File: src/rtl/sw_proto_pkg.sv
// Shared definitions for the switch-word protocol: mode codes, frame field positions
// and frame builders used by both the encoder and the nibble decoder.
package sw_proto_pkg;

   localparam int FRAME_W  = 10;
   localparam int MODE_MSB = 9;
   localparam int MODE_LSB = 8;
   localparam int HI_MSB   = 7;
   localparam int HI_LSB   = 4;
   localparam int LO_MSB   = 3;
   localparam int LO_LSB   = 0;

   localparam logic [1:0] MODE_LO   = 2'b00;
   localparam logic [1:0] MODE_HI   = 2'b01;
   localparam logic [1:0] MODE_IDLE = 2'b10;

   localparam logic [FRAME_W-1:0] IDLE_WORD = {MODE_IDLE, 8'h00};

   function automatic logic [FRAME_W-1:0] lo_frame(input logic [7:0] value);
      logic [FRAME_W-1:0] f;
      f = '0;
      f[MODE_MSB:MODE_LSB] = MODE_LO;
      f[LO_MSB:LO_LSB]     = value[3:0];
      return f;
   endfunction

   function automatic logic [FRAME_W-1:0] hi_frame(input logic [7:0] value);
      logic [FRAME_W-1:0] f;
      f = '0;
      f[MODE_MSB:MODE_LSB] = MODE_HI;
      f[HI_MSB:HI_LSB]     = value[7:4];
      return f;
   endfunction

endpackage

File: src/rtl/switch_frame_encoder.sv
// Transmit side of the switch-word protocol: accepts bytes over valid/ready and plays
// each one out as a timed low-nibble frame followed by a high-nibble frame.
module switch_frame_encoder
   import sw_proto_pkg::*;
#(
   parameter int HOLD_CYCLES  = 2,
   parameter bit SKIP_ZERO_HI = 1'b0
) (
   input  logic               clk,
   input  logic               rst_n,
   input  logic               in_valid,
   input  logic [7:0]         in_data,
   output logic               in_ready,
   output logic [FRAME_W-1:0] sw_out,
   output logic               frame_valid,
   output logic               done,
   output logic               busy
);

   typedef enum logic [1:0] {
      IDLE,
      SEND_LO,
      SEND_HI
   } state_t;

   localparam logic [7:0] HOLD_LAST = 8'(HOLD_CYCLES - 1);

   state_t     state;
   logic [7:0] hold_cnt;
   logic [7:0] cur;
   logic [7:0] pend;
   logic       pend_valid;

   logic       accept;
   logic       last_hold;
   logic       lo_is_final;
   logic       final_exit;
   logic       launch_new;
   logic       launch_pend;
   logic       load_cur;
   logic       to_pend;
   logic       pend_valid_next;
   logic       active_next;
   logic [7:0] next_cur;

   assign in_ready = ~pend_valid;

   // Handshake and sequencing decisions shared by the FSM and the skid datapath.
   always_comb begin
      accept          = in_valid & ~pend_valid;
      last_hold       = (hold_cnt == 8'd0);
      lo_is_final     = SKIP_ZERO_HI && (cur[7:4] == 4'h0);
      final_exit      = last_hold &&
                        ((state == SEND_HI) || ((state == SEND_LO) && lo_is_final));
      launch_new      = (state == IDLE) && accept;
      launch_pend     = pend_valid && ((state == IDLE) || final_exit);
      load_cur        = launch_new | launch_pend;
      next_cur        = launch_pend ? pend : in_data;
      to_pend         = accept && (state != IDLE);
      pend_valid_next = (pend_valid & ~launch_pend) | to_pend;
      active_next     = (state == IDLE) ? load_cur : ~(final_exit & ~load_cur);
   end

   // Frame sequencer: state, hold counter and the registered frame outputs.
   always_ff @(posedge clk) begin
      if (!rst_n) begin
         state       <= IDLE;
         hold_cnt    <= 8'd0;
         sw_out      <= IDLE_WORD;
         frame_valid <= 1'b0;
         done        <= 1'b0;
      end else begin
         done <= 1'b0;
         case (state)
            IDLE: begin
               if (load_cur) begin
                  state       <= SEND_LO;
                  hold_cnt    <= HOLD_LAST;
                  sw_out      <= lo_frame(next_cur);
                  frame_valid <= 1'b1;
               end
            end
            SEND_LO: begin
               if (!last_hold) begin
                  hold_cnt <= hold_cnt - 8'd1;
               end else if (!lo_is_final) begin
                  state    <= SEND_HI;
                  hold_cnt <= HOLD_LAST;
                  sw_out   <= hi_frame(cur);
               end else begin
                  done <= 1'b1;
                  if (load_cur) begin
                     state    <= SEND_LO;
                     hold_cnt <= HOLD_LAST;
                     sw_out   <= lo_frame(next_cur);
                  end else begin
                     state       <= IDLE;
                     hold_cnt    <= 8'd0;
                     sw_out      <= IDLE_WORD;
                     frame_valid <= 1'b0;
                  end
               end
            end
            SEND_HI: begin
               if (!last_hold) begin
                  hold_cnt <= hold_cnt - 8'd1;
               end else begin
                  done <= 1'b1;
                  // A waiting value starts its low frame immediately, with no idle gap.
                  if (load_cur) begin
                     state    <= SEND_LO;
                     hold_cnt <= HOLD_LAST;
                     sw_out   <= lo_frame(next_cur);
                  end else begin
                     state       <= IDLE;
                     hold_cnt    <= 8'd0;
                     sw_out      <= IDLE_WORD;
                     frame_valid <= 1'b0;
                  end
               end
            end
            default: begin
               state       <= IDLE;
               hold_cnt    <= 8'd0;
               sw_out      <= IDLE_WORD;
               frame_valid <= 1'b0;
            end
         endcase
      end
   end

   // Current/pending value registers forming the one-deep skid, plus the busy flag.
   always_ff @(posedge clk) begin
      if (!rst_n) begin
         cur        <= 8'h00;
         pend       <= 8'h00;
         pend_valid <= 1'b0;
         busy       <= 1'b0;
      end else begin
         if (load_cur) begin
            cur <= next_cur;
         end
         if (to_pend) begin
            pend <= in_data;
         end
         pend_valid <= pend_valid_next;
         busy       <= active_next | pend_valid_next;
      end
   end

endmodule

File: config.mk
export PLATFORM = asap7
export DESIGN_NAME = switch_frame_encoder
export DESIGN_NICKNAME = d
export VERILOG_FILES = /design/src/rtl/sw_proto_pkg.sv /design/src/rtl/switch_frame_encoder.sv
export SDC_FILE = /design/constraint.sdc
export NUM_CORES = 1
export LEC_CHECK = 0
export ABC_AREA = 1
export BUFFER_PORTS_ARGS = -buffer_cell BUFx2_ASAP7_75t_R
export CAP_MARGIN = 20
export CORE_MARGIN = 2
export CORE_UTILIZATION = 39
export CORNER = TC
export DETAILED_ROUTE_END_ITERATION = 7
export HOLD_SLACK_MARGIN = 2.0
export PLACE_DENSITY_LB_ADDON = 0.2
export SLEW_MARGIN = 20
export SYNTH_ARGS = -nofsm -noshare
export SYNTH_HDL_FRONTEND = slang
export SYNTH_SLANG_ARGS = --single-unit
File: constraint.sdc
# times in ps, capacitances in fF
create_clock -name clk -period 360 [get_ports clk]
set_clock_uncertainty 15 [all_clocks]
set_input_delay 18 -clock clk [delete_from_list [all_inputs] [get_ports clk]]
set_output_delay 18 -clock clk [all_outputs]
set_load 1 [all_outputs]
==> run metrics, run 1 <==
sequential share of the synthesized area 38.4%; aggregate global routing overflow 0; register clock-pin slew on the reported worst setup and hold paths 32 ps; maximum fanout encountered on the critical timing path 11; data arrival time of the critical path 326 ps; proportion of register bits with asynchronous set or reset after synthesis 0%; Peak Freq 3330 MHz; Synth top cells by count DFFHQNx1 (35), INVx1 (29), AOI21x1 (24); Area Growth Syn to Fin 19.3%; residual antenna-violating net count after detailed routing 0; sum of internal, switching and leakage power 0.623 mW; Die ar. 150 µm²; Final Hold Violating Endpoints 0; number of H-tree levels 2; number of top-level pins 25; critical path type flip-flop to flip-flop; final setup violation count 0; biggest area contributors in the synthesized netlist DFFHQNx1 (38%), AOI21x1 (11%), AO21x1 (5.9%); flop-to-flop setup slack 60 ps; first-iteration detailed-routing DRC count 23; total cell area at the placement stage 29.1 µm²; total routing resource utilization after global routing 4.14%; synthesized netlist cell count 207; capture instance of the worst register-to-register path cur[7]; Design Area, Final 31.7 µm²; Setup TNS 0 ps; M2 Routed Length 227 µm; vias per cell 5.85; average cell area after synthesis 0.128 µm²; post-route setup slack 60.0 ps; number of sinks on the clock net 35; Pre-Repair DR Iteration Count 3; Post-Syn Nets 218; number of synthesized register bits 35; setup repair after global routing missed its margin no; maximum vdd drop 4.25 mV; clock insertion delay at the later pin of the skew report 52 ps; final weighted congestion in routability-driven placement 0.533; endpoint required time on the critical path 386 ps; average routed wire per standard cell 1.56 µm; WHS Path Cells 5; Die Span X 12.3 µm; CTS Root Buffer Type BUFx2; effective utilization at floorplan 41.6%; M4 routed WL 35 µm; share of final-layout standard cells stronger than drive strength 1 36.8%; total number of yosys warnings 1; P_leak 26.5 nW; time the final worst path needs with I/O delays and setup 300 ps; sort of element at the start of the critical path flip-flop; Max-cap violations 0; Worst R2R Start hold_cnt[4]; Max transition margin 65.7%; Unique masters post-synth 29; final routed DRC violation total 0; top_reg_cell synth DFFHQNx1; TritonCTS clock tree done; placeable core area 63.8 µm²; cell accounting for the most synthesized area DFFHQNx1; Tightest Hold Check Type input port to flip-flop; Port Buffer Count 24; maximum buffer depth of the clock tree 2; number of buffers added by the clock tree synthesis step 5; final max-slew violation count 0; detailed-route via count 1,820; net count of the finished layout 263; worst hold slack across all endpoints 5.36 ps; maximum number of pins on one net before global-route repair 21; aggregate routed wire length 485 µm; sort of element at the end of the critical path flip-flop; length in cells of the worst reg-to-reg path 7; number of resized instances in the post-cts repair step 0; cell area after synthesis 26.6 µm²; first-pass GRT wire length 812 µm; Die Y-Extent 12.3 µm; critical hold path startpoint in_data[2]; share of the clock period used by the worst path after layout 83.3%; filler cell count in the final layout 317; Detailed Place HPWL 362 µm; DP Worst Slack 64.2 ps; antenna fix cells 0; cell with the most instances after synthesis DFFHQNx1; Routed M3 length 205 µm; power density of the placed cells 19,700 nW/µm²; Worst Hold End sw_out[2]; top-area cell type share of the netlist area 38.4%; number of global-route vias before repair 1,748; Tightest Pin Transition 110 ps; Std-Cell Rows 29; result of the run completed
## placed cells by master (no fill, tap or decap), drive strengths merged
cell    Yosys  routed
OR3         4       4
AOI21      24      24
BUF         8      54
OA211       2       2
OR2         2       2
INV        34      34
OA21        9       9
NAND3       2       2
AND3        6       6
AND4        2       2
OAI21      12      12
AO21       19      19
NAND2      17      17
XNOR2       1       1
DFFHQN     35      35
AO32        4       4
AND2        9       9
NOR2       17      17
## layout make-up
type	count	area, µm²	share of cell area (%)
Multi-Input combinational cell	130	13.7	43.2
Sequential cell	35	10.2	32.2
Inverter	34	1.66	5.24
Clock buffer	8	1.08	3.40
Tap cell	58	1.69	5.33
Timing Repair Buffer	46	3.37	10.6
## per-stage QoR
step | util (%) | cells
finish | 49.7 | 311
floorplan | - | 207
CTS | 49.7 | 311
global placement | 45.6 | 282
global route | 49.7 | 311
detailed placement | 45.6 | 282
## worst max-delay path, stage by stage (launching register included)
cell	delay, ps
DFFHQNx1	83
NAND2x2	27
NOR2x2	17
AND2x4	24
AOI21x1	21
NOR2x1	51
AOI21x1	24
OA21x2	25
## cells by family (layout without fill, tap and decap cells)
family	count (synthesis)	count (layout)	share of synthesized area, %
AOI/OAI and AO/OA	70	70	28.2
xor gates and xnor gates	1	1	0.603
buffers and inverters	42	88	10.0
DFF	35	35	38.4
and+or+nand+nor	59	59	22.8
## sequential cells by signal, indices dropped and copies added, names as in the netlist
register     cells
state            1
pend             8
done             1
sw_out          10
hold_cnt         8
frame_valid      1
busy             1
cur              4
pend_valid       1
## power by group
part | switching [mW] | internal [mW]
clock | 0.0400 | 0.0559
sequential | 0.0385 | 0.178
combinational | 0.179 | 0.132
## what timing repair did
action	4_1_cts	5_1_grt
hold buffers	21	0
setup buffers	0	0
endpoints found under the hold margin	20	0
## worst max-delay path by stage
stage                      from  slack, ps        end
floorplan           hold_cnt[0]         96     cur[4]
CTS                 hold_cnt[6]         63     cur[7]
finish              hold_cnt[4]         60     cur[7]
global route        hold_cnt[4]         48     cur[7]
global placement    hold_cnt[4]         63  sw_out[9]
detailed placement  hold_cnt[4]         64     cur[7]
## layer usage
layer  vias up  part of all wire [%]  GRT usage (%)
M7           -                     0              0
M6           0                     0              0
M5           0                   3.3           1.28
M4          15                   7.2           1.96
M3          72                    42           7.09
M2         969                    47           9.92
M1         764                     -              -
Note: power is estimated with default switching activity, not from simulation.
==> inputs of run 2 (changes only) <==
==> constraint.sdc (replaced) <==
# times in ps, capacitances in fF
create_clock -name clk -period 315 [get_ports clk]
set_clock_uncertainty 15 [all_clocks]
set_input_delay 15.75 -clock clk [delete_from_list [all_inputs] [get_ports clk]]
set_output_delay 15.75 -clock clk [all_outputs]
set_load 1 [all_outputs]
==> run 2 against run 1 <==
Compared with the run above:
- final cell count grew 2.6%
- global-route usage is essentially flat
- critical path type unchanged
- routed wire length up 0.41%
- power up 11%
- critical endpoint is now sw_out[2]
- fmax rose by 2.5%
- die area stayed put
==> run metrics, run 2 (synthesis results as in run 1) <==
crit-path most repeated cell OAI21x1; antenna fix cells 0; effective utilization at floorplan 41.6%; maximum vdd drop 4.22 mV; maximum fanout encountered on the critical timing path 11; number of H-tree levels 2; register clock-pin slew on the reported worst setup and hold paths 32 ps; TritonCTS clock tree done; first-pass GRT wire length 812 µm; result of the run completed; Max transition margin 68.3%; CTS Root Buffer Type BUFx2; sort of element at the start of the critical path flip-flop; clock insertion delay at the later pin of the skew report 52 ps; Std-Cell Rows 29; Detailed Place HPWL 367 µm; number of sinks on the clock net 35; Max-cap violations 0; ordered list of cells on the worst path NAND2x2 -> NOR2x2 -> AND2x4 -> AOI21x1 -> NOR2x1 -> OAI21x1 -> BUFx2 -> OAI21x1; Area Growth Syn to Fin 20.5%; most frequent cells in the layout BUFx2 (53), DFFHQNx1 (35), INVx1 (29); worst-path cell with the longest stage delay DFFHQNx1; Largest Register sw_out; share of final-layout standard cells stronger than drive strength 1 38.7%; filler cell count in the final layout 328; Die Y-Extent 12.3 µm; max reg flops 10; CP peak stage delay 79 ps; Worst Hold End sw_out[3]; critical hold path startpoint in_data[3]; aggregate global routing overflow 0; sort of element at the end of the critical path flip-flop; Pre-Repair DR Iteration Count 4; length in cells of the worst reg-to-reg path 8; final setup violation count 0; Peak Freq 3420 MHz; flop-to-flop setup slack 22 ps; most common library cell in the layout ignoring fill and taps BUFx2; Design Area, Final 32.0 µm²; detailed-route via count 1,839; power density of the placed cells 21,600 nW/µm²; final weighted congestion in routability-driven placement 0.525; number of buffers added by the clock tree synthesis step 5; data arrival time of the critical path 316 ps; vias per cell 5.76; Die ar. 150 µm²; critical path buffer and inverter count 1; critical path type flip-flop to flip-flop; total cell area at the placement stage 29.7 µm²; net count of the finished layout 271; maximum number of pins on one net before global-route repair 21; average routed wire per standard cell 1.53 µm; time the final worst path needs with I/O delays and setup 293 ps; Final Hold Violating Endpoints 0; Worst path top cell family by delay simple AND/OR/NAND/NOR gates; biggest registers after layout sw_out: 10 flops, hold_cnt: 8 flops, pend: 8 flops; capture instance of the worst register-to-register path sw_out[2]; Port Buffer Count 24; aggregate routed wire length 487 µm; Die Span X 12.3 µm; number of resized instances in the post-cts repair step 0; setup repair after global routing missed its margin no; first-iteration detailed-routing DRC count 45; Worst R2R Start hold_cnt[7]; Setup TNS 0 ps; number of global-route vias before repair 1,734; P_leak 27.1 nW; maximum buffer depth of the clock tree 2; final max-slew violation count 0; sum of internal, switching and leakage power 0.693 mW; number of top-level pins 25; endpoint required time on the critical path 338 ps; WHS Path Cells 5; final routed DRC violation total 0; residual antenna-violating net count after detailed routing 0; placeable core area 63.8 µm²; Tightest Hold Check Type input port to flip-flop; Tightest Pin Transition 101 ps; share of the clock period used by the worst path after layout 92.9%; total routing resource utilization after global routing 4.14%
==> run 2: cell count changes in the layout (fill, tap and decap cells not counted), sizes merged <==
cell,change
BUF,+8
==> run 2: final cells by class <==
type / instances / area [µm²] / area share (%)
clock buffer: 8 / 0.714 / 2.23
inverter: 34 / 1.66 / 5.19
multi-input combinational: 130 / 13.7 / 42.8
sequential: 35 / 10.2 / 31.9
tap: 58 / 1.69 / 5.28
timing repair buffer: 54 / 4.05 / 12.7
==> run 2: worst max path at each step <==
stage | start | end | slack [ps] | cells after the start
2_1_floorplan | hold_cnt[0] | cur[4] | 51 | 8
3_3_place_gp | state[0] | sw_out[3] | 35 | 8
3_5_place_dp | hold_cnt[7] | cur[4] | 31 | 7
4_1_cts | hold_cnt[7] | sw_out[2] | 25 | 8
5_1_grt | hold_cnt[7] | sw_out[2] | 14 | 8
6_report | hold_cnt[7] | sw_out[2] | 22 | 8
==> run 2: worst min-delay path: stages <==
cell and delay, ps:
BUFx2 15, BUFx2 17, BUFx2 19, OAI21x1 13, OAI21x1 9
==> run 2: routing by layer <==
layer / wire length (µm) / share of wire (%) / global-route usage [%] / vias to the layer above
M2: 221 / 45 / 9.77 / 972
M1: - / - / - / 780
M6: 0 / 0 / 0 / 0
M7: 0 / 0 / 0 / -
M5: 17 / 3.5 / 1.31 / 0
M3: 207 / 43 / 7.19 / 69
M4: 40 / 8.2 / 1.96 / 18
==> run 2: report_power, final <==
group	leakage, nW	switching, mW	total, mW	internal, mW
Combinational	18.5	0.215	0.377	0.162
Clock	0.784	0.0440	0.0796	0.0356
Sequential	7.81	0.0333	0.236	0.203
==> run 2: repair_timing <==
item | 4_1_cts | 5_1_grt
endpoints found under the hold margin | 23 | 0
setup buffers | 0 | 0
setup endpoints to repair | 0 | 0
hold buffers | 22 | 0
==> run 2: stage by stage <==
| stage | util, % | hold WS, ps | setup slack [ps] | instances |
|---|---|---|---|---|
| 3_5_place_dp | 46.5 | 29.3 | 31.2 | 289 |
| 3_3_place_gp | 46.5 | 30.6 | 35.4 | 289 |
| 5_1_grt | 50.2 | 2.49 | 13.6 | 319 |
| 4_1_cts | 50.2 | 2.14 | 25.2 | 319 |
| 6_report | 50.2 | 3.89 | 22.4 | 319 |
| 2_1_floorplan | - | 7.77 | 50.8 | 207 |
